$ cat src/rtl/pdl_pkg.sv
// pdl_pkg: shared state type, config limits and default widths for the trigger and pulse delay stages
package pdl_pkg;
    localparam int TRIG_N          = 32;
    localparam int TRIG_CNT_W      = 16;
    localparam int TRIG_MIN_PERIOD = 2;
    localparam int TRIG_MIN_HIGH   = 1;
    typedef enum logic [1:0] {IDLE, HIGH, LOW} trig_state_t;
endpackage

$ cat src/rtl/trig_cfg_sanitize.sv
// trig_cfg_sanitize: clamps raw period/high_time so every pulse has at least one high and one low cycle
module trig_cfg_sanitize
    import pdl_pkg::*;
#(
    parameter int N = TRIG_N
) (
    input  logic [N-1:0] period,
    input  logic [N-1:0] high_time,
    output logic [N-1:0] eff_period,
    output logic [N-1:0] eff_high
);
    always_comb begin
        eff_period = period < N'(TRIG_MIN_PERIOD) ? N'(TRIG_MIN_PERIOD) : period;
        eff_high   = high_time == '0 ? N'(TRIG_MIN_HIGH) :
                     high_time > eff_period - N'(1) ? eff_period - N'(1) : high_time;
    end
endmodule

$ cat src/rtl/trig_burst_gen.sv
// trig_burst_gen: burst/continuous trigger pulse generator; TRIG_EXT_GATE_EN adds a gate input that pauses the burst
module trig_burst_gen
    import pdl_pkg::*;
#(
    parameter int N     = TRIG_N,
    parameter int CNT_W = TRIG_CNT_W
) (
    input  logic             clk,
    input  logic             reset_n,
    input  logic             start,
    input  logic             stop,
`ifdef TRIG_EXT_GATE_EN
    input  logic             gate,
`endif
    input  logic [N-1:0]     period,
    input  logic [N-1:0]     high_time,
    input  logic [CNT_W-1:0] count,
    output logic             trig_out,
    output logic             busy,
    output logic             done,
    output logic [CNT_W-1:0] pulse_idx
);
    trig_state_t      state, nxt;
    logic [N-1:0]     phase, phase_nxt, cfg_period, cfg_high, san_period, san_high;
    logic [CNT_W-1:0] cfg_count, idx_nxt;
    logic             done_nxt, gate_on, accept;

`ifdef TRIG_EXT_GATE_EN
    assign gate_on = gate;
`else
    assign gate_on = 1'b1;
`endif

    trig_cfg_sanitize #(.N(N)) u_sanitize (
        .period    (period),
        .high_time (high_time),
        .eff_period(san_period),
        .eff_high  (san_high)
    );

    assign accept = state == IDLE && start && !stop;

    always_comb begin
        nxt       = state;
        phase_nxt = phase;
        idx_nxt   = pulse_idx;
        done_nxt  = 1'b0;
        if (state == IDLE) begin
            if (accept) begin
                nxt       = HIGH;
                phase_nxt = '0;
                idx_nxt   = '0;
            end
        end else if (stop) begin
            nxt = IDLE;
        end else if (gate_on) begin
            phase_nxt = phase + N'(1);
            if (state == HIGH && phase == cfg_high - N'(1)) begin
                nxt = LOW;
            end else if (state == LOW && phase == cfg_period - N'(1)) begin
                phase_nxt = '0;
                if (cfg_count != '0 && pulse_idx == cfg_count - CNT_W'(1)) begin
                    nxt      = IDLE;
                    done_nxt = 1'b1;
                end else begin
                    nxt     = HIGH;
                    idx_nxt = pulse_idx + CNT_W'(1);
                end
            end
        end
    end

    // outputs are registered from the next state so the delay stage sees clean edges
    always_ff @(posedge clk or negedge reset_n) begin
        if (!reset_n) begin
            state      <= IDLE;
            phase      <= '0;
            pulse_idx  <= '0;
            cfg_period <= '0;
            cfg_high   <= '0;
            cfg_count  <= '0;
            trig_out   <= 1'b0;
            busy       <= 1'b0;
            done       <= 1'b0;
        end else begin
            state     <= nxt;
            phase     <= phase_nxt;
            pulse_idx <= idx_nxt;
            trig_out  <= nxt == HIGH && (gate_on || state == IDLE);
            busy      <= nxt != IDLE;
            done      <= done_nxt;
            if (accept) begin
                cfg_period <= san_period;
                cfg_high   <= san_high;
                cfg_count  <= count;
            end
        end
    end
endmodule

$ cat config.mk
export PLATFORM = ihp-sg13g2
export DESIGN_NAME = trig_burst_gen
export DESIGN_NICKNAME = d
export VERILOG_FILES = /design/src/rtl/pdl_pkg.sv /design/src/rtl/trig_cfg_sanitize.sv /design/src/rtl/trig_burst_gen.sv
export SDC_FILE = /design/constraint.sdc
export NUM_CORES = 1
export LEC_CHECK = 0
export ABC_AREA = 1
export BUFFER_PORTS_ARGS = -buffer_cell sg13g2_buf_4
export CAP_MARGIN = 15
export CORE_ASPECT_RATIO = 1.75
export CORE_UTILIZATION = 40
export CTS_CLUSTER_DIAMETER = 30
export DETAILED_ROUTE_END_ITERATION = 8
export PLACE_DENSITY = 0.65
export SLEW_MARGIN = 0
export SYNTH_ARGS = -nofsm -noshare
export SYNTH_HDL_FRONTEND = slang
export SYNTH_SLANG_ARGS = --single-unit
export TNS_END_PERCENT = 10
$ cat constraint.sdc
create_clock -name clk -period 8.3 [get_ports clk]
set_input_delay 1.66 -clock clk [delete_from_list [all_inputs] [get_ports clk]]
set_output_delay 1.66 -clock clk [all_outputs]
set_load 0.005 [all_outputs]
$ cat ihp-sg13g2_excerpts/config.mk
# Excerpt of ihp-sg13g2/config.mk
# A value set with ?= is a default, which the design's own settings replace.
export DONT_USE_CELLS += \
sg13g2_lgcp_1 \
sg13g2_sighold \
sg13g2_slgcp_1 \
sg13g2_dfrbp_2
export CORE_MARGIN ?= 17.5
export PLACE_DENSITY ?= 0.65
export MIN_ROUTING_LAYER    ?= Metal2
export MAX_ROUTING_LAYER    ?= Metal5
$ cat ihp-sg13g2_excerpts/tech.lef
# Excerpt of ihp-sg13g2/lef/sg13g2_tech.lef
LAYER Metal2
  TYPE ROUTING ;
  DIRECTION VERTICAL ;
  PITCH 0.48 ;
  WIDTH 0.20 ;
END Metal2
LAYER Metal3
  TYPE ROUTING ;
  DIRECTION HORIZONTAL ;
  PITCH 0.42 ;
  WIDTH 0.20 ;
END Metal3
LAYER Metal4
  TYPE ROUTING ;
  DIRECTION VERTICAL ;
  PITCH 0.48 ;
  WIDTH 0.20 ;
END Metal4
LAYER Metal5
  TYPE ROUTING ;
  DIRECTION HORIZONTAL ;
  PITCH 0.42 ;
  WIDTH 0.20 ;
END Metal5
# Excerpt of ihp-sg13g2/lef/sg13g2_stdcell.lef
SITE CoreSite
  CLASS CORE ;
  SIZE 0.48 BY 3.78 ;
END CoreSite
$ cat ihp-sg13g2_excerpts/setRC.tcl
# Excerpt of ihp-sg13g2/setRC.tcl
# Resistance in kohm and capacitance in pF, per um of wire. Final timing uses extracted values instead.
set_layer_rc -layer Metal2 -resistance 2.53519E-03 -capacitance 1.69121E-04
set_layer_rc -layer Metal3 -resistance 1.54329E-03 -capacitance 1.82832E-04
set_layer_rc -layer Metal4 -resistance 6.31424E-04 -capacitance 1.66454E-04
set_layer_rc -layer Metal5 -resistance 6.84051E-04 -capacitance 8.57431E-05
set_wire_rc -signal -resistance 2.07259E-03 -capacitance 1.73072E-04
set_wire_rc -clock -resistance 2.48603E-03 -capacitance 1.44812E-04
$ cat ihp-sg13g2_excerpts/cells.lib
/* An excerpt, not the whole library; the values are those that the flow read. Cells: for some kinds
   of gate, the type with the most total area after synthesis of run 1. It also covers part of the
   worst setup path after layout of run 1. Delay tables are given for some arcs of that path. Other
   cells, attributes and tables are omitted. */
/* ihp-sg13g2/lib/sg13g2_stdcell_typ_1p20V_25C.lib */
library (sg13g2_stdcell_typ_1p20V_25C) {
  delay_model : table_lookup;
  capacitive_load_unit (1,pf);
  leakage_power_unit : "1pW";
  time_unit : "1ns";
  voltage_unit : "1V";
  nom_temperature : 25;
  nom_voltage : 1.2;
  operating_conditions (sg13g2_stdcell_typ_1p20V_25C) {
    process : 1;
    temperature : 25;
    voltage : 1.2;
  }
  lu_table_template (TIMING_DELAY_7x7ds1) {
    variable_1 : input_net_transition;
    variable_2 : total_output_net_capacitance;
  }
  cell (sg13g2_buf_1) {
    area : 7.2576;
    pin (X) {
      direction : "output";
      function : "A";
      max_capacitance : 0.3;
      timing () {
        related_pin : "A";
        timing_sense : positive_unate;
        timing_type : combinational;
        cell_rise (TIMING_DELAY_7x7ds1) {
          index_1 ("0.0186, 0.0966, 0.174, 0.3294, 0.6408, 1.263, 2.5074");
          index_2 ("0.001, 0.0234, 0.039, 0.0648, 0.108, 0.18, 0.3");
          values ( \
            "0.0497009, 0.115315, 0.158891, 0.230819, 0.350969, 0.551218, 0.884669", \
            "0.0829743, 0.149228, 0.192875, 0.26469, 0.385024, 0.585176, 0.91895", \
            "0.103788, 0.170779, 0.214343, 0.286279, 0.406452, 0.606907, 0.940268", \
            "0.132908, 0.202704, 0.246186, 0.317797, 0.437829, 0.63809, 0.971759", \
            "0.172056, 0.249008, 0.292117, 0.363637, 0.483223, 0.683356, 1.01661", \
            "0.224761, 0.315172, 0.358203, 0.429152, 0.5489, 0.747993, 1.08054", \
            "0.295565, 0.406667, 0.45348, 0.525325, 0.64542, 0.845755, 1.1786" \
          );
        }
      }
    }
    pin (A) {
      direction : "input";
      capacitance : 0.00226339;
    }
  }
  cell (sg13g2_dfrbpq_1) {
    area : 48.9888;
    cell_leakage_power : 510.516;
    pin (Q) {
      direction : "output";
      function : "IQ";
      max_capacitance : 0.3;
    }
    pin (CLK) {
      direction : "input";
      capacitance : 0.00276968;
    }
    pin (D) {
      direction : "input";
      capacitance : 0.00141962;
    }
    pin (RESET_B) {
      direction : "input";
      capacitance : 0.00508666;
    }
    ff (IQ,IQN) {
      clear : "RESET_B'";
      clocked_on : "CLK";
      next_state : "D";
    }
  }
  cell (sg13g2_inv_1) {
    area : 5.4432;
    cell_leakage_power : 63.0032;
    pin (Y) {
      direction : "output";
      function : "!(A)";
      max_capacitance : 0.3;
    }
    pin (A) {
      direction : "input";
      capacitance : 0.00286745;
    }
  }
  cell (sg13g2_nand2_1) {
    area : 7.2576;
    cell_leakage_power : 81.2456;
    pin (Y) {
      direction : "output";
      function : "!(A*B)";
      max_capacitance : 0.3;
    }
    pin (A) {
      direction : "input";
      capacitance : 0.00288593;
    }
    pin (B) {
      direction : "input";
      capacitance : 0.00297812;
    }
  }
  cell (sg13g2_nand3_1) {
    area : 9.072;
    pin (Y) {
      direction : "output";
      function : "!(A*B*C)";
      max_capacitance : 0.3;
      timing () {
        related_pin : "A";
        timing_sense : negative_unate;
        timing_type : combinational;
        cell_rise (TIMING_DELAY_7x7ds1) {
          index_1 ("0.0186, 0.0966, 0.174, 0.3294, 0.6408, 1.263, 2.5074");
          index_2 ("0.001, 0.0234, 0.039, 0.0648, 0.108, 0.18, 0.3");
          values ( \
            "0.0256186, 0.0893872, 0.132626, 0.204086, 0.323584, 0.523091, 0.854981", \
            "0.0492942, 0.132368, 0.176997, 0.248766, 0.368561, 0.568178, 0.900278", \
            "0.0610425, 0.166523, 0.216295, 0.290763, 0.410918, 0.610094, 0.942383", \
            "0.0764684, 0.219743, 0.282208, 0.3685, 0.496372, 0.6983, 1.03041", \
            "0.093772, 0.296743, 0.380926, 0.493789, 0.64748, 0.868578, 1.20932", \
            "0.109851, 0.394886, 0.516224, 0.669968, 0.874703, 1.14801, 1.53438", \
            "0.116703, 0.512206, 0.685813, 0.909425, 1.19502, 1.56868, 2.06045" \
          );
        }
      }
    }
    pin (A) {
      direction : "input";
      capacitance : 0.00287977;
    }
    pin (B) {
      direction : "input";
      capacitance : 0.00300949;
    }
    pin (C) {
      direction : "input";
      capacitance : 0.00297917;
    }
  }
  cell (sg13g2_nor2_1) {
    area : 7.2576;
    cell_leakage_power : 82.9235;
    pin (Y) {
      direction : "output";
      function : "!(A+B)";
      max_capacitance : 0.3;
      timing () {
        related_pin : "A";
        timing_sense : negative_unate;
        timing_type : combinational;
        cell_fall (TIMING_DELAY_7x7ds1) {
          index_1 ("0.0186, 0.0966, 0.174, 0.3294, 0.6408, 1.263, 2.5074");
          index_2 ("0.001, 0.0234, 0.039, 0.0648, 0.108, 0.18, 0.3");
          values ( \
            "0.025147, 0.0766595, 0.111257, 0.168277, 0.263659, 0.422567, 0.687349", \
            "0.0514367, 0.123247, 0.160424, 0.218452, 0.313842, 0.472716, 0.7375", \
            "0.0665129, 0.158645, 0.202051, 0.265063, 0.362905, 0.521918, 0.786488", \
            "0.0866908, 0.21205, 0.267323, 0.343777, 0.45335, 0.618683, 0.883989", \
            "0.113926, 0.290583, 0.365769, 0.466, 0.602317, 0.793894, 1.07699", \
            "0.148626, 0.400171, 0.507214, 0.64446, 0.829718, 1.07396, 1.41199", \
            "0.191444, 0.541828, 0.697173, 0.897456, 1.15292, 1.49153, 1.93182" \
          );
        }
      }
    }
    pin (A) {
      direction : "input";
      capacitance : 0.00304068;
    }
    pin (B) {
      direction : "input";
      capacitance : 0.00291906;
    }
  }
  cell (sg13g2_xnor2_1) {
    area : 14.5152;
    cell_leakage_power : 194.767;
    pin (Y) {
      direction : "output";
      function : "!(A^B)";
      max_capacitance : 0.3;
    }
    pin (A) {
      direction : "input";
      capacitance : 0.00562179;
    }
    pin (B) {
      direction : "input";
      capacitance : 0.00508831;
    }
  }
}
# Word level (Yosys, flattened, before mapping)
# Cells that the tools add are included.
word_totals:
  ff_bits: 133
  latchBits: 0
  ramBits: 0
  mem_bits_ro: 0
  input_bits: 84
  wordCells: 65
  mem_count: 0
op_classes:
  addsub: 6
  multipliers: 0
  div_mod_pow: 0
  n_lt_le_gt_ge: 2
  eq_ne: 10
  n_shift: 0
  mux: 25
  bitwise: 0
  reduce_logical: 13
ops:
  columns: ["operator", "n"]
  rows:
  - ["$mux 32", 8]
  - ["$mux 16", 6]
  - ["$sub 32x1->32 const B", 3]
  - ["$eq 32x32->1", 2]
  - ["$add 32x1->32 const B", 1]
  - ["$gt 32x32->1", 1]
  - ["$logic_not 32->1", 1]
  - ["$lt 32x2->1 const B", 1]
  - ["$add 16x1->16 const B", 1]
  - ["$eq 16x16->1", 1]
  - ["$reduce_bool 16->1", 1]
  - ["$sub 16x1->16 const B", 1]
  - ["$mux 2", 5]
  - ["$mux 1", 6]
  - ["$ne 2x2->1 const B", 3]
  - ["$logic_and 1x1->1", 5]
  - ["$reduce_and 5->1", 1]
  - ["$eq 2x1->1 const B", 2]
  - ["$reduce_bool 2->1", 2]
  - ["$eq 2x2->1 const B", 1]
  - ["$logic_not 2->1", 1]
  - ["$ne 2x1->1 const B", 1]
  - ["$reduce_and 2->1", 1]
  - ["$logic_not 1->1", 1]

# Longest topological paths before layout
# Gate-level depths: netlist of run 1.
logic_depth:
  ltp_word: 9
  mapped_depth: 35

# Cells and area by module
# Synthesis of run 1 repeated with hierarchy kept, for this count alone.
unflattened:
  cells_unflattened: 1489
  hier_area_um2: 18780.8
by_module_without_submodules:
  columns: ["module", "n_inst", "cells_each", "area_per_inst_um2"]
  rows:
  - ["trig_burst_gen", 1, 1066, 14976.1]
  - ["trig_cfg_sanitize", 1, 423, 3804.7]

# Least setup slack after synthesis of run 1
# Ideal clock, no wire load.
synth_timing:
  path_type: "input to register"
  from: "in period[10]"
  to: "reg cfg_high[0]"
  setup_ps: 120
  arrival_time_ps: 3958
  setup_slack_ps: 4222
  cell_stages: 28
  path_buffers: 2
  cell_sequence: "inv_1 > nand2_1 > nor3_1 > nand2_1 > nor2_1 > nand4_1 > nand2_1 > nor2_1 > nand2_1 > nor2_2 > nand3_1 > nor2b_1 > nand2_1 > nor2_1 > nand3_1 > nand2_1 > xnor2_1 > nand2_1 > nor3_1 > nand2_1 > nor2b_1 > nand4_1 > buf_1 > nand2_2 > buf_2 > nor2b_1 > a21oi_1 > nand2_1"
synth_between:
  elab_chain_len: 6
synth_lines:
  columns: ["item", "line_no", "rtl"]
  rows:
  - ["from (decl)", "trig_burst_gen.sv:15", "input logic [N-1:0] period,"]
  - ["$lt 32x2->1", "trig_cfg_sanitize.sv:13", "eff_period = period < N'(TRIG_MIN_PERIOD) ? N'(TRIG_MIN_PERIOD) : period;"]
  - ["$mux 32 (*)", "trig_cfg_sanitize.sv:13", null]
  - ["$sub 32x1->32 (*)", "trig_cfg_sanitize.sv:15", "high_time > eff_period - N'(1) ? eff_period - N'(1) : high_time;"]
  - ["$gt 32x32->1", "trig_cfg_sanitize.sv:15", null]
  - ["$mux 32 (*)", "trig_cfg_sanitize.sv:15", null]
  - ["$mux 32 (*)", "trig_cfg_sanitize.sv:14", "eff_high = high_time == '0 ? N'(TRIG_MIN_HIGH) :"]
  - ["to (signal assigned)", "trig_burst_gen.sv:94", "cfg_high <= san_high;"]
  - ["to (decl)", "trig_burst_gen.sv:24", "logic [N-1:0] phase, phase_nxt, cfg_period, cfg_high, san_period, san_high;"]
# Every way passes the cells marked *; elsewhere a longest branch is shown, timed or not.
# A chain may end at the register's enable or synchronous reset.

# Final worst setup path of run 1
layout_timing:
  from: "in period[9]"
  to: "reg cfg_high[28]"
# The elaborated chain is that of the path after synthesis.

# Use of the excerpt's cells after synthesis of run 1
synth_cell_usage:
  columns: ["lib_cell", "n", "total_area_um2"]
  rows:
  - ["dfrbpq_1", 133, 6515.5]
  - ["nand2_1", 440, 3193.3]
  - ["xnor2_1", 95, 1378.9]
  - ["nand3_1", 143, 1297.3]
  - ["nor2_1", 144, 1045.1]
  - ["inv_1", 171, 930.8]
  - ["buf_1", 28, 203.2]
  - ["types not in the excerpt (25)", 332, 3545.3]
  - ["all cells", 1486, 18109.5]

# Worst setup path after layout of run 1, arc by arc
# Extracted parasitics: loads include the wires, and delays are computed at the effective capacitance, not at the whole load.
layout_launch:
  path_type: "input to register"
  port_arrival_ns: 1.6600
layout_path_arcs:
  columns: ["lib_cell", "arc", "edge_in_out", "wire_delay_in_ns", "input_slew_ns", "load_pF", "cell_delay_ns", "out_arrival_ns"]
  rows:
  - ["buf_4", "A->X", "rise->rise", 0.0001, 0.0001, 0.0136, 0.0712, 1.7312]
  - ["nor2_1", "A->Y", "rise->fall", 0.0001, 0.0297, 0.0121, 0.0557, 1.7870]
  - ["nand2_1", "A->Y", "fall->rise", 0.0001, 0.0477, 0.0087, 0.0554, 1.8425]
  - ["nor3_1", "C->Y", "rise->fall", 0.0001, 0.0501, 0.0072, 0.0496, 1.8922]
  - ["nand2_1", "A->Y", "fall->rise", 0.0001, 0.0384, 0.0116, 0.0609, 1.9531]
  - ["nor2_1", "A->Y", "rise->fall", 0.0001, 0.0662, 0.0080, 0.0610, 2.0142]
  - ["nand4_1", "A->Y", "fall->rise", 0.0001, 0.0424, 0.0179, 0.0868, 2.1012]
  - ["nand2_1", "A->Y", "rise->fall", 0.0004, 0.0968, 0.0080, 0.0884, 2.1899]
  - ["nor2_1", "B->Y", "fall->rise", 0.0000, 0.0676, 0.0176, 0.1537, 2.3437]
  - ["nand2_1", "A->Y", "rise->fall", 0.0002, 0.1626, 0.0152, 0.1475, 2.4913]
  - ["nor2_2", "B->Y", "fall->rise", 0.0001, 0.1203, 0.0274, 0.1539, 2.6453]
  - ["nand3_1", "A->Y", "rise->fall", 0.0000, 0.1363, 0.0275, 0.2595, 2.9048]
  - ["[... 6 more ...]", null, null, null, null, null, null, null]
  - ["nand2_1", "A->Y", "fall->rise", 0.0001, 0.0652, 0.0081, 0.0596, 3.9143]
  - ["nand2_1", "A->Y", "rise->fall", 0.0001, 0.0494, 0.0042, 0.0537, 3.9682]
  - ["nor3_1", "A->Y", "fall->rise", 0.0000, 0.0406, 0.0103, 0.1666, 4.1348]
  - ["nand2_1", "A->Y", "rise->fall", 0.0002, 0.1652, 0.0103, 0.1195, 4.2545]
  - ["nor2b_1", "A->Y", "fall->rise", 0.0001, 0.0921, 0.0072, 0.0969, 4.3515]
  - ["nand4_1", "A->Y", "rise->fall", 0.0000, 0.0862, 0.0230, 0.2615, 4.6130]
  - ["nand2_2", "B->Y", "fall->rise", 0.0004, 0.2887, 0.0295, 0.1568, 4.7702]
  - ["buf_1", "A->X", "rise->rise", 0.0002, 0.1228, 0.0345, 0.1872, 4.9575]
  - ["buf_1", "A->X", "rise->rise", 0.0007, 0.1463, 0.0370, 0.2005, 5.1587]
  - ["nand2b_1", "B->Y", "rise->fall", 0.0010, 0.1566, 0.0036, 0.0864, 5.2460]
  - ["nand3_1", "A->Y", "fall->rise", 0.0000, 0.0498, 0.0038, 0.0439, 5.2900]
  - ["nand2_1", "A->Y", "rise->fall", 0.0000, 0.0537, 0.0038, 0.0531, 5.3432]
layout_path_end:
  arrival_time_ns: 5.3432
  t_required_ns: 8.4687
  setup_slack_ns: 3.1255

==> key figures, run 1 <==
Synth
  – Synth cell types: 32
  – Flops & latches, synth: 133
  – Syn nets: 1570
  – Sequential share of the synthesized area: 35.98%
  – Yosys warnings: 1
  – Most frequent cells after synthesis: nand2_1, inv_1, nor2_1
  – Leading area contributor after synthesis: dfrbpq_1
  – Most frequent cell after synthesis: nand2_1
  – Avg Inst Size Synth: 12.19 um^2
  – Mapped Cells: 1486
  – Top cells by area, synth: dfrbpq_1, nand2_1, xnor2_1, nand3_1, nor2_1
  – Synth top area share: 35.98%
  – Main synth FF type: dfrbpq_1
  – Post-synthesis cell area: 18110 um^2

Power
  – Power density over cell area: 113.9 nW/um^2
  – Max IR drop VDD: 0.003249 V
  – P_leak: 1.555 uW

CTS
  – Clk Latency, worst-skew pair: 290 ps
  – CTS resizes: 0
  – Cts hold-fix bufs: 0
  – Setup Fix Bufs, Post-CTS: 0
  – Htree depth: 5
  – CTS clk-pin slew, worst paths: 20 ps
  – CTS tree: done
  – Cts bufs inserted: 49
  – Root buffer cell: buf_16
  – Clock sink total: 133
  – Maximum root-to-sink buffer count: 3

Worst setup path
  – WP buf/inv: 3
  – CP Depth: 30
  – CP Class: in2reg
  – Critical path data required time: 8470 ps
  – Slowest CP cell: nor2_1
  – Crit path top cell by count: nand2_1
  – Max incr delay on CP: 270 ps
  – Worst Path Arrival: 5340 ps
  – Worst setup SP type: input pin
  – Reg2reg path depth: 21
  – Worst Setup End Kind: flip-flop
  – CP max FO: 8
  – Crit-path leading delay family: simple AND/OR/NAND/NOR gates

Routing
  – Vias per cell: 5.682
  – WL/cell: 22.10 um
  – DRC: 0
  – DRT Pass-1 Iters: 5
  – Via count: 9500
  – Final wirelength: 36950 um
  – Drt first-iter violations: 504
  – Antenna Violating Nets Remaining: 0

Layout
  – Reg area: 6516 um^2
  – # fillers: 2720
  – Post-layout nets: 1753
  – Diode count: 0
  – Core Util, Final: 48.86%
  – Post-route insts no fill: 1672
  – Synth-to-layout area growth: 21.00%
  – Multi-input gate area: 10180 um^2
  – Share of layout cells above drive strength 1: 12.14%

Place
  – Routability cong.: 0.5095
  – Placed insts: 1618
  – Input/output buffers: 102
  – Post-DP HPWL: 30560 um

Timing
  – Rel. slew slack: 74.31%
  – Final setup viols: 0
  – Min Tclk post-route: 5174 ps
  – Slew @ Worst Pin: 644.2 ps
  – Unrepaired setup endpoints after global routing: no
  – Fin Setup TNS: 0 ps
  – Worst clock skew: 10.93 ps
  – Pins over their fanout limit: 1
  – Slew Viols, Final: 0
  – Final period util: 62.34%
  – FMAX: 0.1933 GHz
  – Final hold vios: 0

Floorplan
  – Die Span Y: 316.5 um
  – Io pins: 103
  – Rows: 74
  – Initial core utilization: 40.38%
  – Tapcells inserted: 0
  – Die width: 195.8 um
  – Core area: 44840 um^2
  – DIE AREA: 61980 um^2

Global routing
  – GR Util Metal4: 0.7037%
  – Vias in the first global route: 9373
  – Gr usage total: 8.179%
  – GR Util Metal3: 11.20%
  – First-pass GRT wire length: 59170 um
  – Largest net degree at the start of global routing: 17
  – Total grt overflow: 0
  – GRT Metal2 Usage: 22.26%
  – Initial antenna violation count: 0
  – Grt peak-use layer: Metal2

Hold path
  – Min-Delay Path Depth: 2
  – Hold Path Class: reg2reg

Status
  – Outcome: complete, but fails checks
  – Failing checks: max-fanout violations

Run
  – Max Cap Viol: 0
## where the power goes
| part | internal, uW | switching (uW) | total (uW) |
|---|---|---|---|
| combinational | 145 | 179 | 324 |
| sequential | 983 | 50.2 | 1030 |
| clock | 855 | 282 | 1140 |
| total | 1980 | 511 | 2500 |
## worst paths after layout
kind	to	from	slack, ps
setup / recovery	cfg_high[28]	period[9]	3130
hold / removal	cfg_high[12]	cfg_high[12]	300
setup reg to reg	phase[1]	cfg_period[0]	4210
hold reg to reg	cfg_high[12]	cfg_high[12]	300
max in group asynchronous	phase[6]	reset_n	5740
min in group asynchronous	phase[28]	reset_n	1600
## layout make-up
| type | count | share of cell area (%) |
|---|---|---|
| multi-input combinational | 1136 | 46.46 |
| clock inverter | 5 | 0.1242 |
| timing repair buffer | 175 | 9.174 |
| inverter | 174 | 4.364 |
| sequential | 133 | 29.73 |
| clock buffer | 49 | 10.14 |
## metal layers
| metal | up-vias | share of wire [%] | routed length [um] |
|---|---|---|---|
| Metal1 | 5185 | - | - |
| Metal2 | 4111 | 56 | 20820 |
| Metal3 | 202 | 39 | 14290 |
| Metal4 | 2 | 5.0 | 1835 |
| Metal5 | - | 0.0054 | 2 |
## worst min-delay path: stages (launching register included)
cell,delay [ps]
dfrbpq_1,170
nand2_1,40
nand2_1,50
## flip-flops by register name, indices dropped and copies added (netlist names)
name,count
cfg_count,16
cfg_period,32
phase,32
state,2
done,1
trig_out,1
cfg_high,32
busy,1
pulse_idx,16
## placed cells by master, fill, tap and decap left out, drive strengths merged
cell type and n:
inv 179, or2 1, xor2 7, a221oi 1, nand3 143, nand2b 31
buf 224, nor2b 19, nand4 20, and2 10, xnor2 95, a21oi 42
nand2 464, nor2 157, a22oi 2, o21ai 45, nand3b 3, nor4 11
a21o 2, dfrbpq 133, nor3 67, mux2 16
## cell families (layout without fill, tap and decap cells)
| logic type | after synthesis | in the layout | share of synthesized area (%) |
|---|---|---|---|
| compound gates | 92 | 92 | 4.729 |
| simple gates | 926 | 926 | 41.71 |
| xor+xnor | 102 | 102 | 8.176 |
| buf+inv | 217 | 403 | 7.805 |
| flops | 133 | 133 | 35.98 |
| mux | 16 | 16 | 1.603 |
## metrics by stage
| step | hold WS [ps] | area (um^2) | setup WS [ps] | power [uW] |
|---|---|---|---|---|
| 2_1_floorplan | 271.4 | 18110 | 4222 | 1261 |
| 3_3_place_gp | 289.4 | 19660 | 2973 | 1354 |
| 3_5_place_dp | 292.9 | 19660 | 2849 | 1360 |
| 4_1_cts | 300.1 | 21910 | 3164 | 2505 |
| 5_1_grt | 314.8 | 21910 | 2747 | 2588 |
| 6_report | 299.6 | 21910 | 3126 | 2496 |
Power figures use the tool's default switching activity.
==> inputs of run 2 (changes only) <==
--- a/config.mk
+++ b/config.mk
@@ -5,14 +5,14 @@
 export SDC_FILE = /design/constraint.sdc
 export NUM_CORES = 1
 export LEC_CHECK = 0
-export ABC_AREA = 1
+export ABC_AREA = 0
 export BUFFER_PORTS_ARGS = -buffer_cell sg13g2_buf_4
 export CAP_MARGIN = 15
 export CORE_ASPECT_RATIO = 1.75
 export CORE_UTILIZATION = 40
 export CTS_CLUSTER_DIAMETER = 30
 export DETAILED_ROUTE_END_ITERATION = 8
-export PLACE_DENSITY = 0.65
+export PLACE_DENSITY = 0.64
 export SLEW_MARGIN = 0
 export SYNTH_ARGS = -nofsm -noshare
 export SYNTH_HDL_FRONTEND = slang
==> constraint.sdc (replaced) <==
create_clock -name clk -period 4.9 [get_ports clk]
set_input_delay 0.98 -clock clk [delete_from_list [all_inputs] [get_ports clk]]
set_output_delay 0.98 -clock clk [all_outputs]
set_load 0.005 [all_outputs]
==> key figures, run 2 <==
Status
  – Outcome: complete, but fails checks
  – Failing checks: max-fanout violations

Power
  – P_leak: 1.766 uW (+14%)
  – Total power: 4301 uW (+72%)
  – Power density over cell area: 188.3 nW/um^2 (+65%)
  – Max IR drop VDD: 0.003147 V (-3.1%)

Layout
  – Multi-input gate area: 11620 um^2 (+14%)
  – Diode count: 0 (unchanged)
  – Core Util, Final: 46.71% (-2.2 points)
  – Post-layout nets: 1583 (-9.7%)
  – Reg area: 6516 um^2 (unchanged)
  – Synth-to-layout area growth: 15.24%
  – Most frequent cells in the layout: o21ai_1, dfrbpq_1, nor2_1, buf_4, mux2_1
  – # fillers: 2959 (+8.8%)
  – Share of layout cells above drive strength 1: 11.12% (-1.0 points)
  – Biggest regs: cfg_high x32, cfg_period x32, phase x32
  – Commonest non-fill, non-tap cell in the layout: o21ai_1

Timing
  – Min Tclk post-route: 4009 ps
  – Slew Viols, Final: 0 (unchanged)
  – Unrepaired setup endpoints after global routing: no
  – Final worst setup slack: 891.2 ps (-2234 ps)
  – Final period util: 81.81%
  – Slew @ Worst Pin: 522.4 ps (-121.8 ps)
  – Final hold vios: 0 (unchanged)
  – Final setup viols: 0 (unchanged)
  – FMAX: 0.2495 GHz
  – Fin Setup TNS: 0 ps (unchanged)
  – Pins over their fanout limit: 1 (unchanged)
  – Worst clock skew: 6.340 ps (-4.585 ps)
  – Rel. slew slack: 79.17% (+4.9 points)

Place
  – Input/output buffers: 102 (unchanged)
  – Pre-CTS setup slack: 693.4 ps (-2155 ps)
  – Post-DP HPWL: 35350 um (+16%)
  – Routability cong.: 0.5491 (+7.8%)

Run
  – Max Cap Viol: 0 (unchanged)

Global routing
  – Total grt overflow: 0 (unchanged)
  – Gr usage total: 8.753% (+0.57 points)
  – Initial antenna violation count: 0 (unchanged)
  – Largest net degree at the start of global routing: 17 (unchanged)
  – First-pass GRT wire length: 67100 um (+13%)
  – Vias in the first global route: 9765 (+4.2%)

CTS
  – CTS clk-pin slew, worst paths: 20 ps (about the same)
  – Clk Latency, worst-skew pair: 290 ps (about the same)
  – Clock sink total: 133 (unchanged)
  – Maximum root-to-sink buffer count: 3 (unchanged)
  – Htree depth: 5 (unchanged)
  – CTS tree: done
  – Cts bufs inserted: 49 (unchanged)
  – CTS resizes: 0 (unchanged)
  – Root buffer cell: buf_16
  – Cts hold-fix bufs: 0 (unchanged)
  – Setup Fix Bufs, Post-CTS: 0 (unchanged)

Floorplan
  – Die width: 203.3 um (+3.8%)
  – Tapcells inserted: 0 (unchanged)
  – DIE AREA: 66970 um^2 (+8.1%)
  – Rows: 77 (+4.1%)
  – Io pins: 103 (unchanged)
  – Die Span Y: 329.5 um (+4.1%)
  – Core area: 48900 um^2 (+9.0%)
  – Initial core utilization: 40.53% (+0.15 points)

Worst setup path
  – Crit path top cell by count: buf_1
  – CP max FO: 8 (unchanged)
  – CP Class: in2reg
  – CP Cell Sequence: buf_4 -> buf_1 -> nor3_2 -> nand3_1 -> a21o_1 -> buf_1 -> nor3_2 -> a22oi_1 -> a221oi_1 -> and4_2 -> and2_1 -> a221oi_1 -> o21ai_1 -> buf_2 -> buf_1 -> mux2_1 -> mux2_1
  – Worst setup SP type: input pin
  – Max incr delay on CP: 390 ps (+120 ps)
  – Worst Setup End Kind: flip-flop
  – Worst Path Arrival: 4180 ps (-1160 ps)
  – Slowest CP cell: o21ai_1
  – Critical path data required time: 5070 ps (-3400 ps)

Routing
  – Routed wl Metal4: 4737 um (+160%)
  – Via count: 10285 (+8.3%)
  – DRC: 0 (unchanged)
  – Drt first-iter violations: 738 (+46%)
  – Metal2 WL: 22750 um (+9.3%)
  – Metal3 WL: 15920 um (+11%)
  – Final wirelength: 43420 um (+18%)
  – WL/cell: 28.91 um (+31%)
  – Vias per cell: 6.848 (+21%)
  – Antenna Violating Nets Remaining: 0 (unchanged)
  – DRT Pass-1 Iters: 5 (unchanged)

Synth
  – Synth top area share: 32.87% (-3.1 points)
  – Most frequent cell after synthesis: o21ai_1
  – Most frequent cells after synthesis: o21ai_1, dfrbpq_1, nor2_1
  – Main synth FF type: dfrbpq_1
  – Top cells by area, synth: dfrbpq_1, mux2_1, o21ai_1, xnor2_1, nor2_1
  – Yosys warnings: 1 (unchanged)
  – Post-synthesis cell area: 19820 um^2 (+9.4%)
  – Leading area contributor after synthesis: dfrbpq_1
  – Flops & latches, synth: 133 (unchanged)
  – Sequential share of the synthesized area: 32.87% (-3.1 points)
  – Synth cell types: 36 (+13%)
  – Avg Inst Size Synth: 14.07 um^2 (+15%)
  – Mapped Cells: 1409 (-5.2%)
  – Syn nets: 1493 (-4.9%)

Hold path
  – Hold Path Class: reg2reg
[run 2: cell types whose count changed after synthesis, sizes merged, moves of 21 or more]
| cell | change |
|---|---|
| nor2 | -46 |
| nand3 | -100 |
| nand2 | -370 |
| nor4 | +36 |
| inv | -102 |
| xor2 | +42 |
| and4 | +21 |
| mux2 | +80 |
| o21ai | +104 |
| or2 | +26 |
| buf | +99 |
[run 2: cell families (layout without fill, tap and decap cells)]
kind of cell | Yosys count | in the layout | synth area share (%)
AND/OR/NAND/NOR | 581 | 581 | 27.75
AO/OA/AOI/OAI | 258 | 258 | 12.79
buffers and inverters | 214 | 307 | 8.495
flip-flops | 133 | 133 | 32.87
XOR/XNOR | 127 | 127 | 9.301
multiplexers | 96 | 96 | 8.788
[run 2: worst paths after layout]
path                            slack [ps]      startpoint        endpoint  cells past startpoint
worst max-delay path                   890       period[8]    cfg_high[16]                     17
worst min-delay path                   310  cfg_period[13]  cfg_period[13]                      2
worst max register to register        1240   cfg_period[1]    pulse_idx[1]                     14
worst min register to register         310  cfg_period[13]  cfg_period[13]                      2
max in group asynchronous             2960         reset_n            done                      5
min in group asynchronous              920         reset_n       phase[31]                      1
[run 2: metrics by stage]
step           area (um^2)  instances  hold WS (ps)
6_report             22840       1502         305.7
5_1_grt              22840       1502         330.8
4_1_cts              22840       1502         307.7
3_5_place_dp         20590       1448         302.5
3_3_place_gp         20590       1448         298.0
2_1_floorplan        19820       1409         278.7
[run 2: cell type report]
class                   count  share of cell area [%]
clock buffers              49                   9.731
clock inverters             5                  0.1192
inverters                  72                   1.716
multi-input cells        1062                   50.88
flip-flops and latches    133                   28.52
repair buffers            181                   9.032
[run 2: per-layer routing]
layer   up-vias  share of wire, %  track usage [%]
Metal5        -             0.014                0
Metal4        6                11            1.860
Metal3      441                37            11.10
Metal2     4660                52            23.79
Metal1     5178                 -                -
[run 2: critical path, delay by kind of cell]
family / cells / cell delay (ps)
compound gates: 5 / 990
buf+inv: 5 / 770
mux: 2 / 300
simple gates: 5 / 1140
[run 2: where the power goes]
| group | switching, uW | internal [uW] | total, uW |
|---|---|---|---|
| Sequential | 119 | 1670 | 1790 |
| Combinational | 288 | 293 | 581 |
| Clock | 485 | 1450 | 1930 |
==> inputs of run 3 (changes only) <==
==> constraint.sdc (replaced) <==
create_clock -name clk -period 4.1 [get_ports clk]
set_input_delay 0.82 -clock clk [delete_from_list [all_inputs] [get_ports clk]]
set_output_delay 0.82 -clock clk [all_outputs]
set_load 0.005 [all_outputs]
==> key figures, run 3 (synthesis gave the netlist of run 2 again) <==
Status
  – Outcome: complete, but fails checks
  – Failing checks: max-fanout violations

Layout
  – Most frequent cells in the layout: o21ai_1, dfrbpq_1, nor2_1, buf_4, mux2_1
  – Commonest non-fill, non-tap cell in the layout: o21ai_1
  – Core Util, Final: 46.82% (+0.11 points)
  – # fillers: 2962 (+0.10%)
  – Diode count: 0 (unchanged)
  – Post-layout nets: 1590 (+0.44%)
  – Share of layout cells above drive strength 1: 11.40% (+0.28 points)
  – Synth-to-layout area growth: 15.52%
  – Biggest regs: cfg_high x32, cfg_period x32, phase x32
  – Reg area: 6516 um^2 (unchanged)
  – Multi-input gate area: 11620 um^2 (unchanged)

Global routing
  – Total grt overflow: 0 (unchanged)
  – Largest net degree at the start of global routing: 17 (unchanged)
  – Initial antenna violation count: 0 (unchanged)
  – Vias in the first global route: 9706 (-0.60%)
  – Gr usage total: 8.785% (+0.032 points)
  – First-pass GRT wire length: 67140 um (about the same)

Routing
  – WL/cell: 29.06 um (+0.52%)
  – Final wirelength: 43850 um (+0.99%)
  – DRC: 0 (unchanged)
  – Vias per cell: 6.851 (about the same)
  – Drt first-iter violations: 757 (+2.6%)
  – DRT Pass-1 Iters: 4 (-1)
  – Via count: 10338 (+0.52%)
  – Antenna Violating Nets Remaining: 0 (unchanged)

CTS
  – Cts hold-fix bufs: 0 (unchanged)
  – CTS tree: done
  – CTS resizes: 0 (unchanged)
  – Setup Fix Bufs, Post-CTS: 0 (unchanged)
  – Cts bufs inserted: 49 (unchanged)
  – CTS clk-pin slew, worst paths: 20 ps (about the same)
  – Maximum root-to-sink buffer count: 3 (unchanged)
  – Root buffer cell: buf_16
  – Clock sink total: 133 (unchanged)
  – Htree depth: 5 (unchanged)
  – Clk Latency, worst-skew pair: 290 ps (about the same)

Place
  – Input/output buffers: 102 (unchanged)
  – Routability cong.: 0.5445 (-0.84%)
  – Pre-CTS setup slack: 289.6 ps (-403.8 ps)
  – Post-DP HPWL: 36000 um (+1.8%)

Run
  – Max Cap Viol: 0 (unchanged)

Power
  – Power density over cell area: 224.2 nW/um^2 (+19%)
  – P_leak: 1.765 uW (about the same)
  – Total power: 5134 uW (+19%)
  – Max IR drop VDD: 0.006407 V (+100%)

Worst setup path
  – Critical path data required time: 4280 ps (-790 ps)
  – Crit path top cell by count: buf_1
  – Worst setup SP type: input pin
  – Worst Path Arrival: 3710 ps (-470 ps)
  – Worst Setup End Kind: flip-flop
  – Slowest CP cell: nand4_1
  – CP Cell Sequence: buf_4 -> nor3_1 -> nand4_1 -> buf_1 -> o21ai_1 -> nor3_1 -> xor2_1 -> a221oi_1 -> and4_1 -> and2_1 -> a221oi_1 -> o21ai_1 -> buf_1 -> buf_1 -> mux2_1 -> mux2_1
  – CP Class: in2reg
  – WP buf/inv: 4 (-1)
  – CP max FO: 8 (unchanged)
  – Max incr delay on CP: 400 ps (about the same)
  – Crit-path leading delay family: simple AND/OR/NAND/NOR gates

Floorplan
  – Initial core utilization: 40.53% (unchanged)
  – Die Span Y: 329.5 um (unchanged)
  – Tapcells inserted: 0 (unchanged)
  – Rows: 77 (unchanged)
  – Io pins: 103 (unchanged)
  – Die width: 203.3 um (unchanged)
  – Core area: 48900 um^2 (unchanged)
  – DIE AREA: 66970 um^2 (unchanged)

Timing
  – Final worst setup slack: 569.6 ps (-321.6 ps)
  – Slew Viols, Final: 0 (unchanged)
  – FMAX: 0.2833 GHz
  – Min Tclk post-route: 3530 ps
  – Slew @ Worst Pin: 553.2 ps (+30.76 ps)
  – Final period util: 86.11%
  – Final setup viols: 0 (unchanged)
  – Pins over their fanout limit: 1 (unchanged)
  – Unrepaired setup endpoints after global routing: no
  – Final hold vios: 0 (unchanged)
  – Rel. slew slack: 77.94% (-1.2 points)
  – Fin Setup TNS: 0 ps (unchanged)
  – Worst clock skew: 11.99 ps (+5.648 ps)

Hold path
  – Hold Path Class: reg2reg
[run 3: changes by cell type in the layout (fill, tap and decap cells not counted)]
cell   before  now
buf_1      77   79
buf_2       1    7
buf_4     103  102
[run 3: cell type report]
| cell class | instances | share of cell area, % |
|---|---|---|
| repair buffers | 188 | 9.248 |
| inverters | 72 | 1.712 |
| clock inverters | 5 | 0.1189 |
| flip-flops and latches | 133 | 28.46 |
| multi-input cells | 1062 | 50.76 |
| clock buffers | 49 | 9.708 |
[run 3: stage by stage]
stage                     cells  cell area, um^2  hold WS, ps
after global routing       1509            22900        316.2
after floorplan            1409            19820        278.7
after CTS                  1509            22900        306.5
after detailed placement   1455            20650        298.3
final                      1509            22900        305.2
after global placement     1455            20650        295.5
[run 3: routing by layer]
layer / up-vias / wire length, um / track usage, % / part of all wire [%]
Metal5: - / 9 / 0 / 0.021
Metal2: 4709 / 23300 / 24.55 / 53
Metal3: 431 / 16170 / 11.05 / 37
Metal4: 4 / 4363 / 1.313 / 10
Metal1: 5194 / - / - / -
[run 3: power breakdown]
group          switching [uW]  internal (uW)
logic                     346            351
registers                 141           1990
clock network             571           1730
[run 3: worst register-to-register path: cells and delay by family (launching register included)]
family,cells,stage delay (ps)
compound gates,3,430
mux,1,170
flops,1,220
simple gates,8,1860
buf+inv,2,420
[run 3: worst paths after layout]
kind	from	end	slack, ps	depth (start not counted)
max	period[27]	cfg_high[5]	570	16
min in group asynchronous	reset_n	cfg_count[4]	760	1
min	cfg_period[13]	cfg_period[13]	310	2
min reg2reg	cfg_period[13]	cfg_period[13]	310	2
max reg2reg	cfg_period[1]	pulse_idx[4]	880	14
max in group asynchronous	reset_n	cfg_count[12]	2450	5
